**src/rtl/toggle_cover_pkg.sv**
```systemverilog
// Shared constants and helpers for the toggle coverage collector.
package toggle_cover_pkg;

  // Width of the global cover-index bus.
  localparam int COVER_IDX_W = 64;

  // Default global cover-point count for the design being instrumented.
  localparam int COVER_TOTAL_DEFAULT = 8940;

  // Output stage occupancy.
  typedef enum logic {
    ST_EMPTY = 1'b0,
    ST_FULL  = 1'b1
  } ostate_t;

  // Ceiling log2 for elaboration-time sizing; clog2(1) = 0.
  function automatic int clog2(input int v);
    int r;
    r = 0;
    for (int i = 0; i < 32; i++) begin
      if ((64'd1 << r) < 64'(v)) r = r + 1;
    end
    return r;
  endfunction

endpackage

```
**src/rtl/toggle_cover_prio_enc.sv**
```systemverilog
// Lowest-set-bit priority encoder: index of the least significant set bit of
// vec, plus a flag telling whether any bit was set at all.
module toggle_cover_prio_enc
  import toggle_cover_pkg::*;
#(
  parameter int WIDTH = 42,
  parameter int IW    = (WIDTH > 1) ? clog2(WIDTH) : 1
) (
  input  logic [WIDTH-1:0] vec,
  output logic [IW-1:0]    idx,
  output logic             found
);

  // Scan from the top down so the lowest set bit is the last assignment.
  always_comb begin
    idx   = '0;
    found = |vec;
    for (int i = WIDTH - 1; i >= 0; i--) begin
      if (vec[i]) idx = IW'(i);
    end
  end

endmodule

```
**src/rtl/toggle_cover_collector.sv**
```systemverilog
// Toggle coverage collector: sticky per-point hit bitmap, one report per
// newly covered point per epoch, drained lowest index first through a
// single-entry output register with valid/ready handshake.
module toggle_cover_collector
  import toggle_cover_pkg::*;
#(
  parameter int WIDTH       = 42,
  parameter int COVER_INDEX = 0,
  parameter int COVER_TOTAL = COVER_TOTAL_DEFAULT,
  localparam int CW         = clog2(WIDTH + 1),
  localparam int IW         = (WIDTH > 1) ? clog2(WIDTH) : 1
) (
  input  logic                   clock,
  input  logic                   reset,
  input  logic                   enable,
  input  logic [WIDTH-1:0]       valid,
  input  logic                   clear,
  output logic                   out_valid,
  input  logic                   out_ready,
  output logic [COVER_IDX_W-1:0] out_index,
  output logic [CW-1:0]          hit_count,
  output logic                   all_covered,
  output logic                   busy
);

  if (WIDTH < 1 || WIDTH > 1024) begin : g_bad_width
    $error("toggle_cover_collector: WIDTH %0d outside 1..1024", WIDTH);
  end
  if (COVER_INDEX + WIDTH > COVER_TOTAL) begin : g_bad_range
    $error("toggle_cover_collector: COVER_INDEX + WIDTH exceeds COVER_TOTAL");
  end

  logic [WIDTH-1:0] hit, pending, new_hits, lowest, take_mask;
  logic [CW-1:0]    cnt_new;
  logic [IW-1:0]    enc_idx;
  logic             enc_found;
  logic             load;
  ostate_t          state, state_next;

  toggle_cover_prio_enc #(.WIDTH(WIDTH), .IW(IW)) u_enc (
    .vec   (pending),
    .idx   (enc_idx),
    .found (enc_found)
  );

  // Points hit for the first time this epoch, and how many of them.
  always_comb begin
    new_hits = enable ? (valid & ~hit) : '0;
    cnt_new  = '0;
    for (int i = 0; i < WIDTH; i++) cnt_new = cnt_new + CW'(new_hits[i]);
  end

  // Output stage next state; a load always uses the pre-edge pending map.
  always_comb begin
    state_next = state;
    load       = 1'b0;
    case (state)
      ST_EMPTY: if (enc_found) begin
        load       = 1'b1;
        state_next = ST_FULL;
      end
      ST_FULL: if (out_ready) begin
        load       = enc_found;
        state_next = enc_found ? ST_FULL : ST_EMPTY;
      end
      default: state_next = ST_EMPTY;
    endcase
  end

  // One-hot of the pending bit being moved into the output register.
  always_comb begin
    lowest    = pending & (~pending + WIDTH'(1));
    take_mask = load ? lowest : '0;
  end

  // Output stage state register; reset and clear both drop any report.
  always_ff @(posedge clock) begin
    if (!reset || clear) state <= ST_EMPTY;
    else                 state <= state_next;
  end

  // Coverage bitmaps, counter and report index.
  always_ff @(posedge clock) begin
    if (!reset) begin
      hit       <= '0;
      pending   <= '0;
      hit_count <= '0;
      out_index <= '0;
    end else if (clear) begin
      hit       <= '0;
      pending   <= '0;
      hit_count <= '0;
    end else begin
      hit       <= hit | new_hits;
      pending   <= (pending & ~take_mask) | new_hits;
      hit_count <= hit_count + cnt_new;
      if (load) out_index <= COVER_IDX_W'(COVER_INDEX) + COVER_IDX_W'(enc_idx);
    end
  end

  assign out_valid   = (state == ST_FULL);
  assign all_covered = (hit_count == CW'(WIDTH));
  assign busy        = out_valid | (|pending);

endmodule

```
**config.mk**
```make
export PLATFORM = asap7
export DESIGN_NAME = toggle_cover_collector
export DESIGN_NICKNAME = d
export VERILOG_FILES = /design/src/rtl/toggle_cover_pkg.sv /design/src/rtl/toggle_cover_prio_enc.sv /design/src/rtl/toggle_cover_collector.sv
export SDC_FILE = /design/constraint.sdc
export NUM_CORES = 1
export LEC_CHECK = 0
export ABC_AREA = 1
export BUFFER_PORTS_ARGS = -buffer_cell BUFx2_ASAP7_75t_R
export CORE_ASPECT_RATIO = 0.9
export CORE_MARGIN = 1.2
export CORE_UTILIZATION = 50
export CORNER = TC
export CTS_CLUSTER_DIAMETER = 25
export DETAILED_ROUTE_END_ITERATION = 8
export GPL_TIMING_DRIVEN = 0
export PLACE_DENSITY = 0.74
export SYNTH_ARGS = -nofsm -noshare
export SYNTH_HDL_FRONTEND = slang
export SYNTH_SLANG_ARGS = --single-unit
```
**constraint.sdc**
```tcl
# times in ps, capacitances in fF
create_clock -name clock -period 1120 [get_ports clock]
set_clock_uncertainty 15 [all_clocks]
set_input_delay 112 -clock clock [delete_from_list [all_inputs] [get_ports clock]]
set_output_delay 112 -clock clock [all_outputs]
set_load 5 [all_outputs]
```
* After elaboration in Yosys (flattened, before gate mapping)
Cells that the tools add are included.
Storage, ports and cells: bits of input ports 47, output and inout port bits 73, logic and storage cells 115, flip-flop bits (word level) 97
Operators by class: add/subtract/negate cells 43, reduce and logical (&&, ||, !) cells 5, mux-type cells 49, equality and inequality tests 1, bitwise gates (word level) 12
Operators with widths (count):
- 6-bit 2-to-1 mux | 42
- 6-bit by 1-bit adder with 6-bit output | 36
- 42-bit AND | 3
- 42-bit NOT | 3
- 42-bit 2-to-1 mux | 2
- 42-bit bitwise OR | 2
- 42-bit by 1-bit adder with 42-bit output (second input constant) | 1
- 42-bit OR reduction | 1
- 5-bit by 1-bit adder with 6-bit output | 1
- 6-bit adder | 1
- 6-bit equality test (second input constant) | 1
- 4-bit by 1-bit adder with 5-bit output | 1
- 3-bit by 1-bit adder with 4-bit output | 1
- 1-bit case mux with 2 select lines | 2
- 2-bit by 1-bit adder with 3-bit output | 1
- 1-bit 2-to-1 mux | 3
- 1-bit NOT | 3
- 1-bit by 1-bit adder with 2-bit output | 1
- 2-bit AND reduction | 1
- 2-bit OR reduction | 1
- 1-bit logical NOT | 1
- 1-bit logical OR | 1
- 1-bit bitwise OR | 1

* Longest topological paths before layout
Gate-level depths: netlist (run 1).
depth after elaboration 45, depth in mapped cells 24, depth with buffers taken out 22

* Hierarchy
From an unflattened synthesis (run 1), not the netlist that was laid out.
Unflattened totals: cell total of the unflattened synthesis 820, area, all modules 94.785 um2
By module, submodules not included:
- toggle_cover_collector | sequential area each 28.285 um2, cells an instance 711, times used 1, area an instance 85.483 um2
- toggle_cover_prio_enc | sequential area each 0.000 um2, cells an instance 109, times used 1, area an instance 9.302 um2

* Least setup slack after synthesis (run 1)
Ideal clock, no wire load.
path kind input -> register, from input enable, to register hit_count[4], path slack 206.6 ps, setup time 20.3 ps, stages on the path 22, buffers on the path 2, arrival time 878.1 ps, path through BUFx2 BUFx2 AND3x1 FAx1 FAx1 INVx1 FAx1 INVx1 FAx1 INVx1 FAx1 INVx1 FAx1 FAx1 INVx1 FAx1 INVx1 FAx1 NOR2x1 OR3x1 NAND3x1 AND3x1
Between the ends: word-level cells in the longest chain between the ends 43
Ends and longest elaborated chain:
- from (decl) | RTL line toggle_cover_collector.sv:15 | input logic enable,
- 42-bit 2-to-1 mux (*) | RTL line toggle_cover_collector.sv:48 | new_hits = enable ? (valid & ~hit) : '0;
- 1-bit by 1-bit adder with 2-bit output | RTL line toggle_cover_collector.sv:50 | for (int i = 0; i < WIDTH; i++) cnt_new = cnt_new + CW'(new_hits[i]);
- 2-bit by 1-bit adder with 3-bit output | RTL line toggle_cover_collector.sv:50
- 3-bit by 1-bit adder with 4-bit output | RTL line toggle_cover_collector.sv:50
- 4-bit by 1-bit adder with 5-bit output | RTL line toggle_cover_collector.sv:50
- 5-bit by 1-bit adder with 6-bit output | RTL line toggle_cover_collector.sv:50
- 6-bit by 1-bit adder with 6-bit output (35 in a row) | RTL line toggle_cover_collector.sv:50
- 6-bit by 1-bit adder with 6-bit output (*) | RTL line toggle_cover_collector.sv:50
- 6-bit adder (*) | RTL line toggle_cover_collector.sv:96 | hit_count <= hit_count + cnt_new;
- to (signal assigned) | RTL line toggle_cover_collector.sv:96
- to (decl) | RTL line toggle_cover_collector.sv:21 | output logic [CW-1:0] hit_count,
Every way passes the cells marked *; elsewhere a longest branch is shown, timed or not. A chain may end at the register's enable or synchronous reset.

* Worst setup path in the final report (run 1)
Same ends and word-level chain as after synthesis.

==> results of run 1 <==
[per-stage QoR]
stage | hold WS (ps) | setup slack, ps | utilization | power, mW | instances
2_1_floorplan | 36.1 | 207 | - | 0.380 | 782
6_report | 36.9 | 171 | 0.584 | 0.465 | 949
3_5_place_dp | 37.7 | 90.8 | 0.571 | 0.404 | 933
5_1_grt | 38.5 | 116 | 0.584 | 0.486 | 949
4_1_cts | 37.2 | 156 | 0.584 | 0.467 | 949
3_3_place_gp | 37.0 | 96.5 | 0.571 | 0.402 | 933
[final timing paths]
path / from / to / slack, ps / cells past startpoint
max: enable / hit_count[4]$_SDFF_PP0_ / 171 / 23
min: hit[5]$_SDFF_PP0_ / hit[5]$_SDFF_PP0_ / 37 / 1
max reg2reg: hit[34]$_SDFF_PP0_ / hit_count[4]$_SDFF_PP0_ / 258 / 20
min reg2reg: hit[5]$_SDFF_PP0_ / hit[5]$_SDFF_PP0_ / 37 / 1
[layout by cell type, fill, tap and decap left out, types with 31 or more instances in the layout]
cell	instances
AND3x1	45
BUFx2	134
NOR2x1	31
TIELOx1	58
OA21x2	54
INVx1	128
DFFHQNx1	97
AOI21x1	57
NAND2x1	57
FAx1	36
AND2x2	55
[where the power goes]
group / switching, mW / internal, mW / total [mW]
Clock: 0.0384 / 0.0279 / 0.0664
Sequential: 0.00459 / 0.111 / 0.116
Combinational: 0.162 / 0.121 / 0.282
Total: 0.205 / 0.260 / 0.465
[state kept, by name, indices dropped and copies added, names as in the netlist]
name / count
pending: 42
out_index: 6
hit_count: 6
out_valid: 1
hit: 42
[cells by family (layout without fill, tap and decap cells)]
family | after synthesis | after routing
XOR/XNOR | 11 | 11
buffers and inverters | 203 | 280
AND/OR/NAND/NOR | 220 | 220
adder cells (fa/ha/maj) | 37 | 37
AO/OA/AOI/OAI | 156 | 156
flip-flops | 97 | 97
other | 1 | 58
[cell type report]
class	count	area [um2]
fillers	923	69.3
multi-input cells	424	46.2
flip-flops and latches	97	28.3
inverters	130	5.76
plain buffers	73	5.32
repair buffers	61	4.45
well taps	90	2.62
tie cells	58	2.54
clock buffers	11	1.47
clock inverters	5	0.729
[routing by layer]
metal | global-route usage | share of wire | vias to the layer above
M3 | 0.153 | 0.44 | 332
M4 | 0.0289 | 0.10 | 69
M6 | 0 | 0 | 0
M5 | 0.0244 | 0.040 | 0
M1 | - | - | 2330
M2 | 0.208 | 0.42 | 3026
M7 | 0 | 0 | -
[critical path, stage by stage]
cell and delay, ps:
BUFx2 20, BUFx2 35, BUFx2 48, AND3x1 41
FAx1 76, FAx1 74, INVx1 22, FAx1 51
INVx1 18, FAx1 53, INVx1 17, FAx1 49
INVx1 20, FAx1 66, FAx1 67, INVx1 21
FAx1 35, INVx1 20, FAx1 35, NOR2x1 25
OR3x1 37, NAND3x1 14, AND3x1 26
==> impl_metrics.json, run 1 <==
{
  "status": "complete, no violations",
  "synth_top_area_frac": 0.330,
  "endpoint_kind": "flip-flop",
  "grt_usage": 0.0847,
  "min_period_over_period": 0.848,
  "start_kind": "input pin",
  "ctsHoldBuffers": 0,
  "cp_max_fo": 10,
  "postCtsSetupRepairBufs": 0,
  "drive_gt1_frac": 0.341,
  "dp_hpwl_um": 1350,
  "synth.avg_cell_area_um2": 0.118,
  "critPathRequiredTime_ps": 1159,
  "postRouteAntennaNets": 0,
  "clock_path_buffers": 2,
  "synth_fa_ha_area_frac": 0.0874,
  "setup_viol": 0,
  "path_clk_slew_ps": 31,
  "avgRoutedWirePerCell_um": 1.70,
  "finalCriticalPeriod_ps": 949,
  "cts_root_buf": "BUFx4",
  "leakagePower_nw": 82.7,
  "yosys.area_share.simple": 0.238,
  "row_count": 45,
  "die_y_um": 14.8,
  "synthArstFlopShare": 0,
  "grt_pass1_wl_um": 2560,
  "cap_viol_max_count": 0,
  "synth_comb_area_leader": "simple AND/OR/NAND/NOR gates",
  "viasPerCell": 6.07,
  "drc_errors": 0,
  "synth-seq-cells": 97,
  "dr_total_vias": 5757,
  "synth.cell_area_um2": 85.6,
  "wl_m2_um": 684,
  "nets": 937,
  "pin_count": 120,
  "place_congestion": 0.555,
  "yosysMostFrequentCell": "INVx1",
  "start_util": 0.514,
  "arrival_ps": 989,
  "critPathKind": "input pin to flip-flop",
  "drtIter0Drc": 79,
  "final_area_um2": 97.4,
  "hp-class": "flip-flop to flip-flop",
  "syn_inst": 725,
  "tightest_slew_ps": 80.6,
  "synth_cell_types": 30,
  "ys_warn_count": 1,
  "portBuffers": 61,
  "first_global_vias": 5288,
  "vdd_drop_max_mv": 3.32,
  "diodes": 0,
  "coreArea_um2": 167,
  "cts.repair.resized": 0,
  "firstDrtPassIters": 3,
  "p_per_area_nw_per_um2": 4770,
  "h-tree-depth": 3,
  "synth-xor-area-share": 0.0206,
  "relSlewSlack": 0.748,
  "clock-sinks": 97,
  "grt_overflow": 0,
  "synth_area_leaders": "DFFHQNx1 33%, FAx1 8.6%, AOI21x1 7.8%",
  "dr_wl_m4_um": 161,
  "yosys.area.top_type": "DFFHQNx1",
  "ys.flop_type": "DFFHQNx1",
  "fmax_mhz": 1050,
  "seq_area_frac_synth": 0.330,
  "place_area_um2": 95.2,
  "cts_buffers": 9,
  "rsz0062_at_grt": "no",
  "synth_top_cells_by_count": "128 x INVx1, 97 x DFFHQNx1, 73 x BUFx2",
  "drv_slew": 0,
  "routed_wirelength_um": 1620,
  "die_w_um": 16.2,
  "synth_compound_area_frac": 0.194,
  "die_area_um2": 240,
  "totalNegativeSetupSlack_ps": 0,
  "clk_latency_ps": 68,
  "area_delta_synth_final_pct": 13.7,
  "hold_violations": 0,
  "grt_max_degree": 18,
  "wl_m3_um": 706,
  "cts_tree": "built"
}
No activity file was read; power rests on OpenSTA's default activity.
==> run 2: changes to the inputs <==
- clock period: 1120 -> 885 ps (I/O delays scaled with it)
==> run 2 against run 1 <==
  * Combinational power rose by 33%
  * Largest power group unchanged
  * Register-to-register slack got worse by 220 ps
  * Cell count rose by 1.3%
  * Power rose by 29%
  * Sequential share of layout area fell by 0.69 points
  * Cell area rose by 2.4%
  * Core utilization rose by 1.4 points
  * Worst hold slack got worse by 13 ps
  * Highest routed layer unchanged
  * Routed wire length rose by 2.3%
  * Global-route usage barely moved
==> impl_metrics.json, run 2 (synthesis gave the netlist of run 1 again) <==
{
  "fin_hold_ws_ps": 24.0,
  "die_area_um2": 240,
  "drc_errors": 0,
  "cp_slowest_stage_delay_ps": 75,
  "cap_viol_max_count": 0,
  "postRouteAntennaNets": 0,
  "row_count": 45,
  "die_y_um": 14.8,
  "wl_m3_um": 739,
  "coreArea_um2": 167,
  "nets": 949,
  "status": "complete, no violations",
  "dr_wl_m4_um": 174,
  "grt_pass1_wl_um": 2570,
  "leakagePower_nw": 86.3,
  "finalCriticalPeriod_ps": 865,
  "cp_max_fo": 6,
  "cpMaxStageDelayCell": "FAx1",
  "setup_viol": 0,
  "start_kind": "input pin",
  "dr_total_vias": 5825,
  "fillers": 906,
  "min_period_over_period": 0.977,
  "avgRoutedWirePerCell_um": 1.72,
  "viasPerCell": 6.06,
  "drv_slew": 0,
  "crit_chain": "BUFx12f, BUFx12f, BUFx12f, BUFx12f, AND3x4, FAx1, FAx1, INVx1, FAx1, INVx1, FAx1, INVx1, FAx1, INVx1, FAx1, FAx1, INVx1, FAx1, INVx1, FAx1, NOR2x1, OR3x1, NAND3x1, AND3x1",
  "wl_m2_um": 681,
  "cts_root_buf": "BUFx4",
  "grt_max_degree": 17,
  "path_clk_slew_ps": 31,
  "final_area_um2": 99.8,
  "pin_count": 120,
  "drtIter0Drc": 98,
  "area_delta_synth_final_pct": 16.5,
  "clk_latency_ps": 68,
  "critPathKind": "input pin to flip-flop",
  "first_global_vias": 5280,
  "final_common_cell": "BUFx2",
  "cts_tree": "built",
  "cts_buffers": 9,
  "placed_cells": 933,
  "arrival_ps": 903,
  "drive_gt1_frac": 0.357,
  "p_per_area_nw_per_um2": 6010,
  "endpoint_kind": "flip-flop",
  "h-tree-depth": 3,
  "clock-sinks": 97,
  "grt_usage": 0.0847,
  "grt_overflow": 0,
  "final_cell_mix": "130 x BUFx2, 128 x INVx1, 97 x DFFHQNx1",
  "relSlewSlack": 0.742,
  "clock_path_buffers": 2,
  "critPathRequiredTime_ps": 924,
  "diodes": 0,
  "vdd_drop_max_mv": 3.99,
  "routed_wirelength_um": 1650,
  "dp_hpwl_um": 1350,
  "finalNonFillerCells": 961,
  "crit_path_frequent_cell": "FAx1",
  "place_area_um2": 95.2,
  "firstDrtPassIters": 4,
  "tightest_slew_ps": 82.5,
  "place_congestion": 0.568,
  "hp-class": "input pin to flip-flop",
  "hold_violations": 0,
  "portBuffers": 61,
  "start_util": 0.514,
  "rsz0062_at_grt": "yes",
  "die_w_um": 16.2,
  "final_core_util": 0.599,
  "reg_top3": "hit x42, pending x42",
  "fmax_mhz": 1160
}
run 2: cell count changes in the layout (fill, tap and decap cells not counted), sizes merged:
cell | before | now
BUF | 145 | 158
CKINVDC | 1 | 0
run 2: where the power goes:
part	total [mW]	internal, mW	switching, mW
logic	0.375	0.166	0.209
clock network	0.0787	0.0326	0.0461
registers	0.147	0.141	0.00588
total	0.600	0.339	0.261
run 2: worst max-delay path: cells and delay by family:
family        cells  cell delay [ps]
buf+inv          10              188
fa+ha+maj         9              487
simple gates      5              133
run 2: layout make-up:
class	count	area, um2	share of cell area
Timing Repair Buffer	73	5.92	0.0593
Multi-Input combinational cell	424	46.9	0.470
Tie cell	58	2.54	0.0254
Clock buffer	12	1.44	0.0145
Tap cell	90	2.62	0.0263
Buffer	73	5.89	0.0590
Inverter	130	5.76	0.0577
Sequential cell	97	28.3	0.284
Clock inverter	4	0.394	0.00395
run 2: metal layers:
metal | GRT usage | share of wire
M3 | 0.158 | 0.45
M4 | 0.0270 | 0.11
M7 | 0 | 0
M6 | 0 | 0
M5 | 0.0247 | 0.035
M2 | 0.204 | 0.41
run 2: what timing repair did:
| item | CTS | global route |
|---|---|---|
| gates resized for setup | 16 | 17 |
| setup endpoints to repair | 4 | 2 |
| hold buffers | 0 | 0 |
| setup buffers | 3 | 9 |
| pin swaps | 10 | 18 |
run 2: final timing paths:
| kind | slack, ps | cells past startpoint | startpoint | to |
|---|---|---|---|---|
| max reg2reg | 38 | 20 | hit[36]$_SDFF_PP0_ | hit_count[4]$_SDFF_PP0_ |
| min reg2reg | 37 | 1 | hit[31]$_SDFF_PP0_ | hit[31]$_SDFF_PP0_ |
| max | 20 | 24 | enable | hit_count[4]$_SDFF_PP0_ |
| min | 24 | 3 | valid[20] | hit[20]$_SDFF_PP0_ |
run 2: per-stage QoR:
stage               power [mW]  setup slack, ps  setup TNS, ps
finish                   0.600             20.3              0
floorplan                0.480             4.68              0
CTS                      0.592         0.000944              0
global placement         0.508             -112           -403
detailed placement       0.511             -128           -491
global route             0.626            -22.5          -28.5
==> run 3: changes to the inputs <==
- CORE_ASPECT_RATIO: 0.9 -> unset
==> run 3 against run 2 <==
  * Clock power rose by 6.4%
  * Routed wire length rose by 5.0%
  * Critical path depth fell by 1
  * Non-clock buffer count fell by 2
  * Count of clock-buffer cells in the layout rose by 1
  * Die area barely moved
==> impl_metrics.json, run 3 (synthesis gave the netlist of run 1 again) <==
{
  "status": "complete, no violations",
  "pin_count": 120,
  "m4_usage": 0.0222,
  "dr_total_vias": 5957,
  "nets": 947,
  "row_count": 47,
  "use_m3": 0.178,
  "endpoint_kind": "flip-flop",
  "multi_input_area_um2": 47.2,
  "fillers": 909,
  "place_area_um2": 95.3,
  "final_common_cell": "BUFx2",
  "seq_area_um2": 28.3,
  "postRouteAntennaNets": 0,
  "crit_chain": "BUFx6f, BUFx12f, BUFx12f, AND3x4, FAx1, FAx1, INVx1, FAx1, INVx1, FAx1, INVx1, FAx1, INVx1, FAx1, FAx1, INVx1, FAx1, INVx1, FAx1, NOR2x1, OR3x1, NAND3x1, AND3x1",
  "cts_root_buf": "BUFx4",
  "critPathRequiredTime_ps": 923,
  "p_total_mw": 0.610,
  "layout_setup_ws_ps": 19.8,
  "path_clk_slew_ps": 29,
  "grt_overflow": 0,
  "drtIter0Drc": 98,
  "grt_usage": 0.0883,
  "clock_path_buffers": 2,
  "use_m2": 0.200,
  "pre_cts_ws_ps": -119,
  "area_delta_synth_final_pct": 16.5,
  "relSlewSlack": 0.760,
  "leakagePower_nw": 86.3,
  "cp_max_fo": 6,
  "first_global_vias": 5744,
  "crit_path_frequent_cell": "FAx1",
  "drv_slew": 0,
  "critPathKind": "input pin to flip-flop",
  "cpMaxStageDelayCell": "FAx1",
  "cap_viol_max_count": 0,
  "drive_gt1_frac": 0.361,
  "finalCriticalPeriod_ps": 865,
  "hold_violations": 0,
  "start_util": 0.518,
  "arrival_ps": 903,
  "min_period_over_period": 0.978,
  "fmax_mhz": 1160,
  "die_area_um2": 240,
  "final_cell_mix": "130 x BUFx2, 128 x INVx1, 97 x DFFHQNx1",
  "viasPerCell": 6.19,
  "start_kind": "input pin",
  "top_usage_layer": "M2",
  "vdd_drop_max_mv": 3.44,
  "die_y_um": 15.5,
  "portBuffers": 61,
  "ctsHoldBuffers": 0,
  "firstDrtPassIters": 4,
  "diodes": 0,
  "routed_wirelength_um": 1740,
  "grt_max_degree": 16,
  "cp_slowest_stage_delay_ps": 79,
  "grt_pass1_wl_um": 2740,
  "coreArea_um2": 165,
  "dp_hpwl_um": 1440,
  "cts_buffers": 9,
  "tightest_slew_ps": 76.7,
  "die_w_um": 15.5,
  "cts_tree": "built",
  "avgRoutedWirePerCell_um": 1.80,
  "place_congestion": 0.581,
  "h-tree-depth": 3,
  "drc_errors": 0,
  "setup_viol": 0,
  "clk_latency_ps": 67,
  "p_per_area_nw_per_um2": 6120,
  "reg_top3": "hit x42, pending x42",
  "final_area_um2": 99.7,
  "clock-sinks": 97,
  "hp-class": "input pin to flip-flop"
}
[run 3: cell count changes in the layout (fill, tap and decap cells not counted), sizes merged]
cell,before,now
BUF,158,157
INV,134,132
[run 3: final cells by class]
type	instances	share of cell area
Tap cell	94	0.0275
Tie cell	58	0.0254
Multi-Input combinational cell	424	0.474
Clock inverter	2	0.00205
Timing Repair Buffer	71	0.0545
Inverter	130	0.0577
Buffer	73	0.0580
Clock buffer	13	0.0175
Sequential cell	97	0.284
[run 3: layer usage]
layer  wire length, um  vias to the layer above
M1                   -                     2349
M2                 649                     3166
M3                 841                      371
M4                 181                       71
M5                  63                        0
M6                   0                        0
M7                   0                        -
[run 3: per-stage QoR]
step / hold WS, ps / TNS (ps) / utilization / cells
2_1_floorplan: 36.1 / 0 / - / 782
3_3_place_gp: 37.1 / -371 / 0.577 / 937
3_5_place_dp: 37.9 / -438 / 0.577 / 937
4_1_cts: 23.5 / 0 / 0.592 / 955
5_1_grt: 20.9 / -0.0863 / 0.604 / 962
6_report: 26.0 / 0 / 0.604 / 962
[run 3: critical path, delay by kind of cell]
kind,cells,cell delay (ps)
simple gates,5,138
fa+ha+maj,9,492
buf+inv,9,178
[run 3: what timing repair did]
action,4_1_cts,5_1_grt
setup buffers,3,6
gates cloned,0,1
pin swaps,13,24
resized for setup,11,24
endpoints found under the setup margin,3,2
[run 3: report_power, final]
group          internal [mW]  total [mW]  switching, mW
Combinational          0.164       0.380          0.216
Sequential             0.141       0.147        0.00594
Clock                 0.0389      0.0837         0.0448
Total                  0.344       0.610          0.266
[run 3: path summary, 6_finish.rpt]
check / from / end / cells past startpoint / slack [ps]
max: enable / hit_count[4]$_SDFF_PP0_ / 23 / 20
min: valid[16] / hit[16]$_SDFF_PP0_ / 3 / 26
max reg2reg: hit[34]$_SDFF_PP0_ / hit_count[4]$_SDFF_PP0_ / 20 / 30
min reg2reg: hit[28]$_SDFF_PP0_ / hit[28]$_SDFF_PP0_ / 1 / 37
